## config.mk

```make
export PLATFORM = asap7
export DESIGN_NAME = cpu_datapath
export DESIGN_NICKNAME = d
export VERILOG_FILES = /design/src/rtl/cpu_pkg.sv /design/src/rtl/cpu_datapath_ram.sv /design/src/rtl/cpu_datapath.sv
export SDC_FILE = /design/constraint.sdc
export NUM_CORES = 1
export LEC_CHECK = 0
export BUFFER_PORTS_ARGS = -buffer_cell BUFx4_ASAP7_75t_R
export CORE_MARGIN = 2
export CORE_UTILIZATION = 61
export CORNER = BC
export CTS_CLUSTER_SIZE = 20
export DETAILED_ROUTE_END_ITERATION = 7
export GPL_ROUTABILITY_DRIVEN = 0
export PLACE_DENSITY = 0.83
export SYNTH_ARGS = -nofsm -noshare
export SYNTH_HDL_FRONTEND = slang
export SYNTH_HIERARCHICAL = 1
export SYNTH_MINIMUM_KEEP_SIZE = 0
export SYNTH_SLANG_ARGS = --single-unit
```

## constraint.sdc

```tcl
# times in ps, capacitances in fF
create_clock -name clk -period 460 [get_ports clk]
set_clock_uncertainty 20 [all_clocks]
set_input_delay 23 -clock clk [delete_from_list [all_inputs] [get_ports clk]]
set_output_delay 23 -clock clk [all_outputs]
set_load 1 [all_outputs]
```

## src/rtl/cpu_pkg.sv

```systemverilog
// Shared definitions for the 8-bit bus CPU datapath.
//   DEF_DATA_W / DEF_ADDR_W : default bus and address widths
//   ctrl_t                  : the 15-bit control word, MSB first (hlt .. j)
//   bus_sel_e               : which source drives the shared bus this cycle
package cpu_pkg;

  localparam int DEF_DATA_W = 8;
  localparam int DEF_ADDR_W = 4;

  typedef struct packed {
    logic hlt;
    logic mi;
    logic ri;
    logic ro;
    logic io;
    logic ii;
    logic ai;
    logic ao;
    logic sumo;
    logic sub;
    logic bi;
    logic oi;
    logic ce;
    logic co;
    logic j;
  } ctrl_t;

  typedef enum logic [2:0] {
    BUS_NONE,
    BUS_PC,
    BUS_RAM,
    BUS_IR,
    BUS_A,
    BUS_ALU
  } bus_sel_e;

endpackage

```

## src/rtl/cpu_datapath_ram.sv

```systemverilog
// 16x8 (parameterised) RAM for the bus CPU.
//   clk     : write clock
//   i_we    : write enable, already qualified by the caller
//   i_waddr : write address
//   i_wdata : write data
//   i_raddr : asynchronous read address
//   o_rdata : RAM[i_raddr], combinational
module cpu_ram16x8 #(
  parameter int DATA_W = 8,
  parameter int ADDR_W = 4
) (
  input  logic              clk,
  input  logic              i_we,
  input  logic [ADDR_W-1:0] i_waddr,
  input  logic [DATA_W-1:0] i_wdata,
  input  logic [ADDR_W-1:0] i_raddr,
  output logic [DATA_W-1:0] o_rdata
);

  logic [DATA_W-1:0] r_mem [2**ADDR_W];

  // NOTE: memory arrays get no reset branch; program contents must survive rst.
  always_ff @(posedge clk) begin
    if (i_we) r_mem[i_waddr] <= i_wdata;
  end

  assign o_rdata = r_mem[i_raddr];

endmodule

```

## src/rtl/cpu_datapath.sv

```systemverilog
// Datapath of the 8-bit bus CPU: PC, MAR, IR, A, B, ALU, RAM and output
// register all sharing one bus, driven by the decoder's control word.
//   clk, rst                     : clock, async active-low reset
//   hlt .. j                     : control word for this step
//   prog_mode/prog_we/addr/data  : RAM programming port
//   insn                         : IR contents back to the decoder
//   bus, bus_conflict            : combinational bus value / multi-driver flag
//   a_reg, b_reg, pc, out_val    : architectural state
//   out_strobe                   : one-cycle pulse after out_val loads
//   cf, zf                       : ALU flags, loaded on sumo
module cpu_datapath
  import cpu_pkg::*;
#(
  parameter int DATA_W = DEF_DATA_W,
  parameter int ADDR_W = DEF_ADDR_W
) (
  input  logic              clk,
  input  logic              rst,
  input  logic              hlt,
  input  logic              mi,
  input  logic              ri,
  input  logic              ro,
  input  logic              io,
  input  logic              ii,
  input  logic              ai,
  input  logic              ao,
  input  logic              sumo,
  input  logic              sub,
  input  logic              bi,
  input  logic              oi,
  input  logic              ce,
  input  logic              co,
  input  logic              j,
  input  logic              prog_mode,
  input  logic              prog_we,
  input  logic [ADDR_W-1:0] prog_addr,
  input  logic [DATA_W-1:0] prog_data,
  output logic [DATA_W-1:0] insn,
  output logic [DATA_W-1:0] bus,
  output logic [DATA_W-1:0] a_reg,
  output logic [DATA_W-1:0] b_reg,
  output logic [ADDR_W-1:0] pc,
  output logic [DATA_W-1:0] out_val,
  output logic              out_strobe,
  output logic              cf,
  output logic              zf,
  output logic              bus_conflict
);

  ctrl_t             w_ctrl;
  logic              w_update_en;
  bus_sel_e          w_bus_sel;
  logic [4:0]        w_drivers;
  logic [DATA_W-1:0] w_b_op;
  logic [DATA_W:0]   w_alu_full;
  logic [DATA_W-1:0] w_alu;
  logic [DATA_W-1:0] w_ram_rdata;
  logic              w_ram_we;
  logic [ADDR_W-1:0] w_ram_waddr;
  logic [DATA_W-1:0] w_ram_wdata;

  logic [ADDR_W-1:0] r_pc;
  logic [ADDR_W-1:0] r_mar;
  logic [DATA_W-1:0] r_ir;
  logic [DATA_W-1:0] r_a;
  logic [DATA_W-1:0] r_b;
  logic [DATA_W-1:0] r_out;
  logic              r_strobe;
  logic              r_cf;
  logic              r_zf;

  assign w_ctrl      = {hlt, mi, ri, ro, io, ii, ai, ao, sumo, sub, bi, oi, ce, co, j};
  assign w_update_en = !w_ctrl.hlt && !prog_mode;

  // ALU: subtraction is A + ~B + 1, so carry-out 1 means no borrow.
  assign w_b_op     = w_ctrl.sub ? ~r_b : r_b;
  assign w_alu_full = {1'b0, r_a} + {1'b0, w_b_op} + {{DATA_W{1'b0}}, w_ctrl.sub};
  assign w_alu      = w_alu_full[DATA_W-1:0];

  assign w_drivers    = {w_ctrl.co, w_ctrl.ro, w_ctrl.io, w_ctrl.ao, w_ctrl.sumo};
  assign bus_conflict = ($countones(w_drivers) > 1);

  // NOTE: every always_comb output gets a default first, so no path can infer a latch.
  always_comb begin
    w_bus_sel = BUS_NONE;
    if      (w_ctrl.co)   w_bus_sel = BUS_PC;
    else if (w_ctrl.ro)   w_bus_sel = BUS_RAM;
    else if (w_ctrl.io)   w_bus_sel = BUS_IR;
    else if (w_ctrl.ao)   w_bus_sel = BUS_A;
    else if (w_ctrl.sumo) w_bus_sel = BUS_ALU;
  end

  always_comb begin
    bus = '0;
    case (w_bus_sel)
      BUS_PC:  bus = {{(DATA_W-ADDR_W){1'b0}}, r_pc};
      BUS_RAM: bus = w_ram_rdata;
      BUS_IR:  bus = {{(DATA_W-ADDR_W){1'b0}}, r_ir[ADDR_W-1:0]};
      BUS_A:   bus = r_a;
      BUS_ALU: bus = w_alu;
      default: bus = '0;
    endcase
  end

  // One write port shared by the programming interface and the datapath.
  // Gating with rst drops a write that coincides with an active reset.
  assign w_ram_we    = rst && (prog_mode ? prog_we : (w_update_en && w_ctrl.ri));
  assign w_ram_waddr = prog_mode ? prog_addr : r_mar;
  assign w_ram_wdata = prog_mode ? prog_data : bus;

  cpu_ram16x8 #(
    .DATA_W (DATA_W),
    .ADDR_W (ADDR_W)
  ) u_ram (
    .clk     (clk),
    .i_we    (w_ram_we),
    .i_waddr (w_ram_waddr),
    .i_wdata (w_ram_wdata),
    .i_raddr (r_mar),
    .o_rdata (w_ram_rdata)
  );

  // NOTE: non-blocking assignments make every load see the pre-edge bus and registers.
  always_ff @(posedge clk or negedge rst) begin
    if (!rst) begin
      r_pc     <= '0;
      r_mar    <= '0;
      r_ir     <= '0;
      r_a      <= '0;
      r_b      <= '0;
      r_out    <= '0;
      r_strobe <= 1'b0;
      r_cf     <= 1'b0;
      r_zf     <= 1'b0;
    end else if (w_update_en) begin
      if (w_ctrl.mi) r_mar <= bus[ADDR_W-1:0];
      if (w_ctrl.ii) r_ir  <= bus;
      if (w_ctrl.ai) r_a   <= bus;
      if (w_ctrl.bi) r_b   <= bus;
      if (w_ctrl.oi) r_out <= bus;
      r_strobe <= w_ctrl.oi;
      if (w_ctrl.j)       r_pc <= bus[ADDR_W-1:0];
      else if (w_ctrl.ce) r_pc <= r_pc + 1'b1;
      if (w_ctrl.sumo) begin
        r_cf <= w_alu_full[DATA_W];
        r_zf <= (w_alu == '0);
      end
    end else begin
      r_strobe <= 1'b0;
    end
  end

  assign insn       = r_ir;
  assign a_reg      = r_a;
  assign b_reg      = r_b;
  assign pc         = r_pc;
  assign out_val    = r_out;
  assign out_strobe = r_strobe;
  assign cf         = r_cf;
  assign zf         = r_zf;

endmodule
```

# Yosys cells after proc, flatten, opt, wreduce, memory -nomap -nowiden
# Memory sizes are Yosys's and may differ from the RTL's.
# Cells that the tools add are included.
# totals
out_inout_bits,48
input_bits,31
word_cells,53
mem_count,1
regBits,43
ram_bits,128
# op_classes
bitwise_logic,1
mux,15
eq_ne,5
n_addsub,7
order_cmp,1
n_reduce_logical,14
# memory_table
memory,depth,width,read_ports,rd_clocked_by_memory_dff,wr,line,rtl
u_ram.r_mem,16,8,1,0,1,cpu_datapath_ram.sv:20,logic [DATA_W-1:0] r_mem [2**ADDR_W];
# op_table
operator,n
8-bit case mux with 5 select lines,1
8-bit 2-to-1 mux,2
3-bit 2-to-1 mux,5
2-bit AND reduction,7
4-bit 2-to-1 mux,3
8-bit by 8-bit adder with 9-bit output,1
9-bit by 1-bit adder with 9-bit output,1
8-bit zero test,1
8-bit NOT,1
"3-bit by 2-bit == test with 1-bit output, second input constant",2
"3-bit == test, second input constant",2
1-bit by 1-bit adder with 2-bit output,2
3-bit by 1-bit adder with 4-bit output,1
"4-bit by 1-bit adder with 4-bit output, second input constant",1
"4-bit by 1-bit greater-than comparator with 1-bit output, second input constant",1
1-bit 2-to-1 mux,4
2-bit by 2-bit adder with 3-bit output,1
"3-bit by 1-bit == test with 1-bit output, second input constant",1
1-bit logical AND,3
1-bit zero test,2
2-bit nonzero test,1

# Logic depth before layout (Yosys ltp)
# Gate-level depths: netlist of run 1.
# depth
ltp_word,8
ltp_mapped,15
depth_no_buf,11

# Hierarchy
# The synthesis of run 1 kept the hierarchy.
# by_module_without_submodules
module,cells_per_inst,seq_area_each_um2,area_per_inst_um2,instances
cpu_ram16x8,694,37.325,90.250,1
cpu_datapath,364,16.300,47.472,1

# Worst setup path before layout of run 1
# OpenSTA, ideal clock, no wires.
# synth_path
path_kind,flip-flop to flip-flop
from,register r_mar[1]
to,memory u_ram.r_mem[0][1]
period_less_slack_ps,339.7
setup_slack_ps,120.3
arrival_time_ps,312.6
path_stages_with_launch,16
path_cell_list,DFFASRHQNx1 > INVx1 > BUFx6f > BUFx3 > NAND2x1 > OA211x2 > OA33x2 > AND2x2 > AO22x1 > AO21x1 > AO221x1 > BUFx2 > OR2x2 > OA21x2 > BUFx2 > OA21x2
# synth_between
elab_chain_cells,3
elab_cells_between_ends,4
cone_classes,mux: 3; memory: 1
# synth_rtl
element,line,rtl
"start, declared",cpu_datapath.sv:63,logic [ADDR_W-1:0] r_mar;
"start signal, assigned",cpu_datapath.sv:136,if (w_ctrl.mi) r_mar <= bus[ADDR_W-1:0];
memory read 16 x 8 bit,-,
net w_ram_rdata[1],cpu_datapath.sv:57,logic [DATA_W-1:0] w_ram_rdata;
8-bit case mux with 5 select lines,cpu_datapath.sv:95,case (w_bus_sel)
net bus[1],cpu_datapath.sv:39,"output logic [DATA_W-1:0] bus,"
8-bit 2-to-1 mux,cpu_datapath.sv:109,assign w_ram_wdata = prog_mode ? prog_data : bus;
net w_ram_wdata[1],cpu_datapath.sv:60,logic [DATA_W-1:0] w_ram_wdata;
"end, declared",cpu_datapath_ram.sv:20,
# The timed path passes the listed nets, and every way through them passes these cells.

# Worst setup path after layout of run 1
# layout_path
from,register r_mar[0]
to,output bus[1]
# layout_between
elab_chain_cells,2
# layout_rtl
element,line
memory read 16 x 8 bit,-
net w_ram_rdata[1],cpu_datapath.sv:57
8-bit case mux with 5 select lines,cpu_datapath.sv:95
"end, declared",cpu_datapath.sv:39
# The timed path passes the listed nets, and every way through them passes these cells.

==> results.toml, run 1 <==
[sta]
max_freq_ghz = 2.354
rsz0062_at_grt = "no"
relSlewSlack_pct = 52.09
setup_tns_ps = 0
worst_pin_slew_ps = 153.3
setup_violations = 0
hold_viol_final = 0
period_share_pct = 92.36
period_needed_ps = 424.8
slew_violations = 0

[logic_synthesis]
async_flop_share_pct = 25.15
synthFlopType = "DFFHQNx1"
ys_seq_area_share_pct = 38.94
postSynthCellCount = 1058
syn_area_per_cell_sq_um = 0.1302
ys_ff_latch = 171
netlist_area_sq_um = 137.7
synth.distinct_cells = 42
synth.area.top_cells = "DFFHQNx1 (27%), DFFASRHQNx1 (12%), NAND2x1 (11%), OA21x2 (10%), OA211x2 (6.3%)"
synth_top_area_share_pct = 27.10
synth_largest_area_cell = "DFFHQNx1"
yosysWarnings = 33

[pwr]
power_density_nw_per_um2 = 18700
p_sw_mw = 0.9166
total_power_mw = 2.809
pwr-share-clk_pct = 18.1
p_int_mw = 1.892
power.leakage_nw = 88.71
share_comb_of_total_power_pct = 43.0
swShare_pct = 32.63
sequentialPowerShare_pct = 38.8
peakVddDrop_mv = 5.499

[critical_path]
critPathRequiredTime_ps = 417
rrSetupSlack_ps = 69
crit_end = "bus[1]"
cp.arrival_ps = 382
crit_path_start_kind = "register"
cp_max_fo = 32
slowest_delay_ps = 59
cp_slowest_cell = "OA211x2"
worstReg2RegStart = "r_mar[0]"
critical_path_class = "reg -> out"
worstPathCellList = "INVx1 > INVx1 > OA211x2 > OA33x2 > AND2x2 > AO22x1 > AO21x1 > AO221x1 > BUFx4"
cp_common_cell = "INVx1"
r2r-end = "u_ram/r_mem[11][1]"
endpoint_kind = "output port"
r2r_cells = 11
cp-startpoint = "r_mar[0]"

[drt]
m3_length_um = 1410
vias = 9733
drt-m2-wl_um = 978
first_pass_iters = 4
drt-initial-drc-count = 306
wl_m4_um = 353
ant_nets = 0
postRouteWirelength_um = 2829
wire_per_inst_um = 2.221
viasPerCell = 7.640
drc = 0

[clock_network]
cts.sinks = 171
cts_resized = 0
cts_buffer_depth = 2
cts_tree = "done"
h-tree-depth = 4
clk_pin_slew_ps = 14
cts_setup_buffers = 0
insertion_delay_ps = 63
cts-buffers-inserted = 17
clock-root-buffer = "BUFx4"

[layout]
fin_area_sq_um = 150.2
largest_register_ffs = 128
area_growth_pct = 9.062
drive_above_1_share_pct = 39.78
final_cell_mix = "NAND2x1 (177), OA21x2 (140), DFFHQNx1 (128)"
fin_nets = 1183
diodes = 0
top_register = "u_ram/r_mem"
utilization_pct = 67.62
final_common_cell = "NAND2x1"

[floorplanning]
initial_utilization_pct = 62.00
die_area_sq_um = 362.0
std_cell_rows = 55
die_w_um = 19.03
fp.dieH_um = 19.03
coreArea_sq_um = 222.1
ioPinCount = 79

[hold_path]
hp-class = "in -> reg"

[placed_design]
place_area_sq_um = 141.8
place_hpwl_um = 1925
port_buffers = 78

[status]
outcome = "complete, no violations"

[grt]
grt_use_total_pct = 9.250
grt_pass1_wl_um = 4369
grt_pass1_vias = 8498
gr-total-overflow = 0
grt_max_degree = 49

[flow_run]
cap_violations = 0
==> critical path: cells and delay by family (launching register included) <==
family / cells / cell delay, ps
compound gates: 5 / 162
buf+inv: 3 / 87
flops: 1 / 39
simple gates: 1 / 16
==> synth_stat cells (2+ instances only) <==
library cell  count
BUFx2            37
AO32x1            4
AO31x2            2
OR5x1             6
XNOR2x2          12
AO21x2            8
AOI21x1           7
OA33x2           16
INVx2             4
AND3x1            8
NAND2x1         177
AO21x1           72
OR3x1            10
AND2x2           24
BUFx6f           26
BUFx3            17
BUFx4f            2
NAND3x1           4
INVx1           124
XNOR2x1           2
OA21x2          140
BUFx12f           5
DFFASRHQNx1      43
AOI22x1           5
OAI21x1           6
DFFHQNx1        128
OR2x2            13
AO221x1           5
MAJx2             2
OA31x2            3
AO22x1           10
OA211x2          74
XOR2x2            8
OA22x2            3
OR4x1             6
NOR2x1           39
==> power groups by stage <==
stage | combinational (mW) | sequential (mW) | clock [mW]
after floorplan | 1.05 | 1.09 | 0
after global placement | 1.18 | 1.11 | 0
after detailed placement | 1.19 | 1.11 | 0
after CTS | 1.20 | 1.09 | 0.513
after global routing | 1.25 | 1.10 | 0.528
final | 1.21 | 1.09 | 0.510
==> how the worst min path moves through the flow <==
stage / from / endpoint / slack (ps) / depth (start not counted)
final: bi / b_reg[5] / 4 / 5
after global routing: bi / b_reg[7] / 0.8 / 5
after CTS: ce / pc[1] / 0.2 / 6
after detailed placement: rst / out_strobe / 19 / 1
after global placement: rst / out_strobe / 19 / 1
after floorplan: rst / a_reg[0] / -14 / 0
==> cell type report <==
class | instances | area, sq um
clock inverter | 9 | 1.327
sequential | 171 | 53.63
tap | 110 | 3.208
clock buffer | 23 | 4.461
tie | 43 | 1.881
inverter | 128 | 5.686
multi-input combinational | 671 | 68.88
fill | 1158 | 71.92
timing repair buffer | 119 | 11.14
==> timing repair <==
| action | in CTS | in global routing |
|---|---|---|
| endpoints found under the hold margin | 152 | 0 |
| endpoints found under the setup margin | 0 | 0 |
| hold buffers | 36 | 0 |
==> cells by family (layout without fill, tap and decap cells) <==
group	count (synthesis)	in the layout	synth area share, %
other	1	43	0.03176
XOR/XNOR	22	22	2.583
buffers and inverters	215	279	11.02
AO/OA/AOI/OAI	356	356	28.19
flip-flops	171	171	38.94
adder cells (fa/ha/maj)	3	3	0.3388
AND/OR/NAND/NOR	290	290	18.90
==> per-stage QoR <==
stage / hold WS [ps] / std cells / worst slack (ps)
final: 3.585 / 1274 / 35.16
after global routing: 0.7664 / 1274 / 22.69
after CTS: 0.1658 / 1274 / 39.47
after detailed placement: 19.00 / 1206 / 76.19
after global placement: 18.72 / 1206 / 78.04
after floorplan: -13.90 / 1100 / 120.3
==> routing by layer <==
metal	part of all wire, %	vias to the layer above	GRT usage (%)
M2	35	5240	20.81
M4	12	97	2.726
M7	0	-	0
M5	3.1	0	2.495
M1	-	3685	-
M6	0	0	0
M3	50	711	18.95
Note: power is estimated with default switching activity, not from simulation.
==> run 2, diff against run 1 <==
- REMOVE_ABC_BUFFERS: unset -> 1
==> run 2 against run 1 <==
The run now ends with hold timing unresolved. Via count decreased by 0.69%. Global-route usage rose by 0.25 points. Maximum frequency rose by 0.81%. Power increased by 1.4%. Combinational power is essentially flat. Sequential share of layout area barely moved. Sequential power about the same. Critical path depth is the same. Largest cell class unchanged.
==> results.toml, run 2 (synthesis results as in run 1) <==
[grt]
grt_use_total_pct = 9.498
grt_max_degree = 62
grt_pass1_vias = 8349
gr-total-overflow = 0
grt_pass1_wl_um = 4491

[critical_path]
critPathRequiredTime_ps = 417
critical_path_class = "reg -> out"
r2r_cells = 11
endpoint_kind = "output port"
cp-startpoint = "r_mar[0]"
rrSetupSlack_ps = 71
worstReg2RegStart = "r_mar[0]"
crit_path_start_kind = "register"
r2r-end = "u_ram/r_mem[2][2]"
cp_max_fo = 32
cp.arrival_ps = 378

[flow_run]
cap_violations = 0

[sta]
whs_ps = -1.989
relSlewSlack_pct = 48.17
layout_setup_ws_ps = 38.56
slew_violations = 0
max_freq_ghz = 2.373
hold_viol_final = 1
worst_pin_slew_ps = 165.9
setup_violations = 0
rsz0062_at_grt = "no"
period_needed_ps = 421.4
period_share_pct = 91.62

[layout]
area_growth_pct = 9.179
multi_input_area_sq_um = 68.88
top_register = "u_ram/r_mem"
finalNonFillerCells = 1273
final_cell_mix = "NAND2x1 (177), OA21x2 (140), DFFHQNx1 (128)"
regArea_sq_um = 53.63
fin_nets = 1182
largest_register_ffs = 128
diodes = 0
final_common_cell = "NAND2x1"
drive_above_1_share_pct = 39.72
nFillCells = 1192

[drt]
postRouteWirelength_um = 2909
viasPerCell = 7.593
drc = 0
vias = 9666
m3_length_um = 1431
wl_m4_um = 357
drt-m2-wl_um = 1066
ant_nets = 0
wire_per_inst_um = 2.285
drt-initial-drc-count = 274
first_pass_iters = 6

[clock_network]
cts_tree = "done"
cts_buffer_depth = 2
cts_resized = 0
cts.sinks = 171
h-tree-depth = 4
clock-root-buffer = "BUFx4"
cts-buffers-inserted = 17
clk_pin_slew_ps = 15
insertion_delay_ps = 64
cts_setup_buffers = 0

[placed_design]
place_ws_ps = 74.60
dp_cells = 1205
place_hpwl_um = 1987
port_buffers = 78

[pwr]
peakVddDrop_mv = 5.567
power_density_nw_per_um2 = 18950
power.leakage_nw = 89.18

[hold_path]
hp-class = "in -> async"

[status]
outcome = "complete, but fails checks"
violations = "hold timing"

[floorplanning]
coreArea_sq_um = 222.1
die_area_sq_um = 362.0
ioPinCount = 79
fp.dieH_um = 19.03
die_w_um = 19.03
initial_utilization_pct = 62.00
std_cell_rows = 55
==> run 2: cell types whose count changed in the layout (fill, tap and decap cells not counted), moves of 2 or more <==
cell / previous run / this run
INVx6: 3 / 0
INVx4: 0 / 2
BUFx5: 0 / 2
INVx2: 5 / 7
BUFx24: 1 / 3
BUFx4f: 3 / 0
==> run 2: stage by stage <==
step / util [%] / instance area (sq um) / TNS (ps) / power, mW
2_1_floorplan: - / 130.0 / -16420 / 2.100
3_3_place_gp: 63.79 / 141.7 / 0 / 2.282
3_5_place_dp: 63.79 / 141.7 / 0 / 2.293
4_1_cts: 67.66 / 150.3 / 0 / 2.846
5_1_grt: 67.69 / 150.4 / 0 / 2.926
6_report: 67.69 / 150.4 / 0 / 2.850
==> run 2: final cells by class <==
| class | instances | share of cell area, % |
|---|---|---|
| multi-input cells | 671 | 45.81 |
| flip-flops and latches | 171 | 35.66 |
| repair buffers | 118 | 7.350 |
| inverters | 128 | 3.782 |
| clock buffers | 23 | 3.384 |
| well taps | 110 | 2.133 |
| tie cells | 43 | 1.251 |
| clock inverters | 9 | 0.6303 |
==> run 2: power breakdown <==
part / switching, mW / internal, mW
Clock: 0.225 / 0.325
Combinational: 0.516 / 0.689
Sequential: 0.174 / 0.920
==> run 2: worst max path at each step <==
| stage | slack, ps | cells past startpoint | endpoint |
|---|---|---|---|
| finish | 39 | 9 | bus[0] |
| global placement | 79 | 12 | u_ram/r_mem[7][0] |
| global route | 28 | 9 | bus[0] |
| CTS | 41 | 10 | bus[0] |
| floorplan | -126 | 10 | u_ram/r_mem[0][1] |
| detailed placement | 75 | 12 | u_ram/r_mem[7][0] |
==> run 2: per-layer routing <==
| layer | share of wire (%) | vias to the layer above | track usage (%) |
|---|---|---|---|
| M1 | - | 3682 | - |
| M2 | 37 | 5265 | 22.42 |
| M3 | 49 | 657 | 19.22 |
| M4 | 12 | 62 | 2.673 |
| M5 | 1.8 | 0 | 1.802 |
| M6 | 0 | 0 | 0 |
| M7 | 0 | - | 0 |
==> run 2: timing repair <==
action                                  CTS  global route
hold buffers                             35             1
endpoints found under the setup margin    0             0
hold endpoints to repair                151             1
==> run 2: critical path, stage by stage (launching register included) <==
cell,delay [ps]
DFFASRHQNx1,39
INVx1,10
INVx1,52
OA211x2,57
OA33x2,29
AND2x2,16
AO22x1,19
AO21x1,16
AO221x1,41
BUFx4,31
==> run 3, diff against run 2 <==
- ABC_AREA: unset -> 1
==> run 3 against run 2 <==
The flow still finishes with violations (hold timing). Via count grew 1.3%. Largest power group unchanged. Flip-flop and latch count is the same. Power shrank 0.62%. Non-clock buffer count shrank 3. Clock-buffer cell count is the same. First-iteration DRC count shrank 20%. Final area grew 5.1%. Worst hold slack gained 1.4 ps. Routed wire length grew 2.1%. Synthesized cell count grew 3.8%. Final cell count grew 4.6%. Critical path type unchanged.
==> results.toml, run 3 <==
[status]
outcome = "complete, but fails checks"
violations = "hold timing"

[layout]
diodes = 0
top_register = "u_ram/r_mem"
largest_register_ffs = 128
fin_nets = 1239
nFillCells = 1199
area_growth_pct = 9.919
final_cell_mix = "NAND2x1 (189), DFFHQNx1 (128), AOI21x1 (123)"
final_common_cell = "NAND2x1"
drive_above_1_share_pct = 28.03
finalNonFillerCells = 1332
utilization_pct = 68.39

[clock_network]
h-tree-depth = 4
clock-root-buffer = "BUFx4"
cts_tree = "done"
cts_buffer_depth = 2
cts_setup_buffers = 0
cts_hold_buf = 32
cts.sinks = 171
clk_pin_slew_ps = 14
cts_resized = 0
cts-buffers-inserted = 17
insertion_delay_ps = 63

[pwr]
power_density_nw_per_um2 = 17920
p_sw_mw = 1.058
sequentialPowerShare_pct = 37.4
power.leakage_nw = 91.52
share_comb_of_total_power_pct = 44.0
p_int_mw = 1.773
peakVddDrop_mv = 5.022
pwr-share-clk_pct = 18.6
swShare_pct = 37.37

[logic_synthesis]
syn_area_per_cell_sq_um = 0.1309
synthAdderAreaFrac_pct = 0.1420
ys_seq_area_share_pct = 37.30
synth_top_area_share_pct = 25.96
postSynthCellCount = 1098
ys_ff_latch = 171
synth.area.top_cells = "DFFHQNx1 (26%), NAND2x1 (12%), DFFASRHQNx1 (11%), AOI21x1 (10%), OA21x2 (8.2%)"
netlist_area_sq_um = 143.8
synth_xor_area_share_pct = 2.272
synth_commonest_cells = "NAND2x1 (189), DFFHQNx1 (128), AOI21x1 (123), OA21x2 (116), NOR2x1 (115)"
synth.distinct_cells = 38
yosysMostFrequentCell = "NAND2x1"
yosysWarnings = 33
synth_comb_area_leader = "compound AO/OA/AOI/OAI gates"
async_flop_share_pct = 25.15
synth_largest_area_cell = "DFFHQNx1"
synth_simple_gate_area_share_pct = 24.14
synth_compound_area_share_pct = 27.54
synthFlopType = "DFFHQNx1"

[floorplanning]
fp.dieH_um = 19.35
std_cell_rows = 56
ioPinCount = 79
die_w_um = 19.35
die_area_sq_um = 374.5
initial_utilization_pct = 62.22
coreArea_sq_um = 231.1

[sta]
rsz0062_at_grt = "no"
period_share_pct = 94.84
setup_violations = 0
layout_setup_ws_ps = 23.74
worst_pin_slew_ps = 251.5
whs_ps = -0.6159
hold_viol_final = 2
period_needed_ps = 436.3
slew_violations = 0
relSlewSlack_pct = 21.42
max_freq_ghz = 2.292

[grt]
grt_pass1_wl_um = 4651
grt_pass1_vias = 8734
grt_use_total_pct = 9.695
gr-total-overflow = 0
grt_max_degree = 71

[flow_run]
cap_violations = 0

[critical_path]
cp-startpoint = "r_mar[0]"
critical_path_class = "reg -> out"
critPathRequiredTime_ps = 417
cp.arrival_ps = 393
worstReg2RegStart = "r_mar[0]"
endpoint_kind = "output port"
r2r-end = "u_ram/r_mem[10][4]"
cp_max_fo = 70
crit_path_start_kind = "register"
crit_end = "bus[4]"
r2r_cells = 13
rrSetupSlack_ps = 29

[drt]
vias = 9795
drc = 0
wire_per_inst_um = 2.230
m3_length_um = 1477
first_pass_iters = 4
postRouteWirelength_um = 2970
ant_nets = 0
drt-initial-drc-count = 218
viasPerCell = 7.354
wl_m4_um = 284
drt-m2-wl_um = 1120

[placed_design]
place_ws_ps = 63.94
port_buffers = 78
place_hpwl_um = 2092
dp_cells = 1268

[hold_path]
hp-class = "in -> async"
## run 3: cell families (layout without fill, tap and decap cells)
logic type | after synthesis | count (layout)
flops | 171 | 171
buf+inv | 167 | 247
other cells | 1 | 43
compound gates | 369 | 369
xor+xnor | 20 | 20
fa+ha+maj | 1 | 1
simple gates | 369 | 369
## run 3: worst min-delay path by stage
| stage | to | slack (ps) |
|---|---|---|
| final | b_reg[0] | -0.6 |
| after global routing | b_reg[0] | 1 |
| after CTS | b_reg[1] | 0.5 |
| after detailed placement | b_reg[1] | 20 |
| after global placement | b_reg[0] | 20 |
| after floorplan | a_reg[0] | -14 |
## run 3: power by group through the flow
stage          sequential (mW)  combinational, mW  clock (mW)
5_1_grt                   1.07               1.30       0.545
3_5_place_dp              1.07               1.22           0
3_3_place_gp              1.07               1.21           0
4_1_cts                   1.06               1.24       0.528
6_report                  1.06               1.25       0.527
2_1_floorplan             1.06               1.08           0
## run 3: critical path: stages, from the launching register on
cell         delay, ps
DFFASRHQNx1         52
INVx2               13
BUFx6f              24
NAND2x1             38
AOI21x1             15
OAI21x1              9
NAND2x1              9
NAND2x1             11
AO32x1              20
NOR2x1              27
INVx1               14
BUFx4               20
## run 3: final cells by class
cell class	instances	area (sq um)	area share, %
multi-input cells	759	77.76	49.21
flip-flops and latches	171	53.63	33.94
repair buffers	115	10.91	6.902
clock buffers	23	4.695	2.971
inverters	100	4.593	2.906
well taps	112	3.266	2.067
tie cells	43	1.881	1.190
clock inverters	9	1.298	0.8212
## run 3: stage by stage
| stage | setup TNS (ps) | instance area, sq um | power [mW] |
|---|---|---|---|
| final | 0 | 158.0 | 2.832 |
| after CTS | 0 | 158.0 | 2.825 |
| after global placement | 0 | 149.7 | 2.290 |
| after global routing | 0 | 158.0 | 2.912 |
| after floorplan | -21732 | 137.8 | 2.136 |
| after detailed placement | 0 | 149.7 | 2.299 |
## run 3: metal layers
| layer | global-route usage, % | up-vias | part of all wire, % |
|---|---|---|---|
| M1 | - | 3714 | - |
| M2 | 23.10 | 5432 | 38 |
| M3 | 19.88 | 583 | 50 |
| M4 | 1.767 | 66 | 9.6 |
| M5 | 2.227 | 0 | 3.0 |
| M6 | 0 | 0 | 0 |
| M7 | 0 | - | 0 |
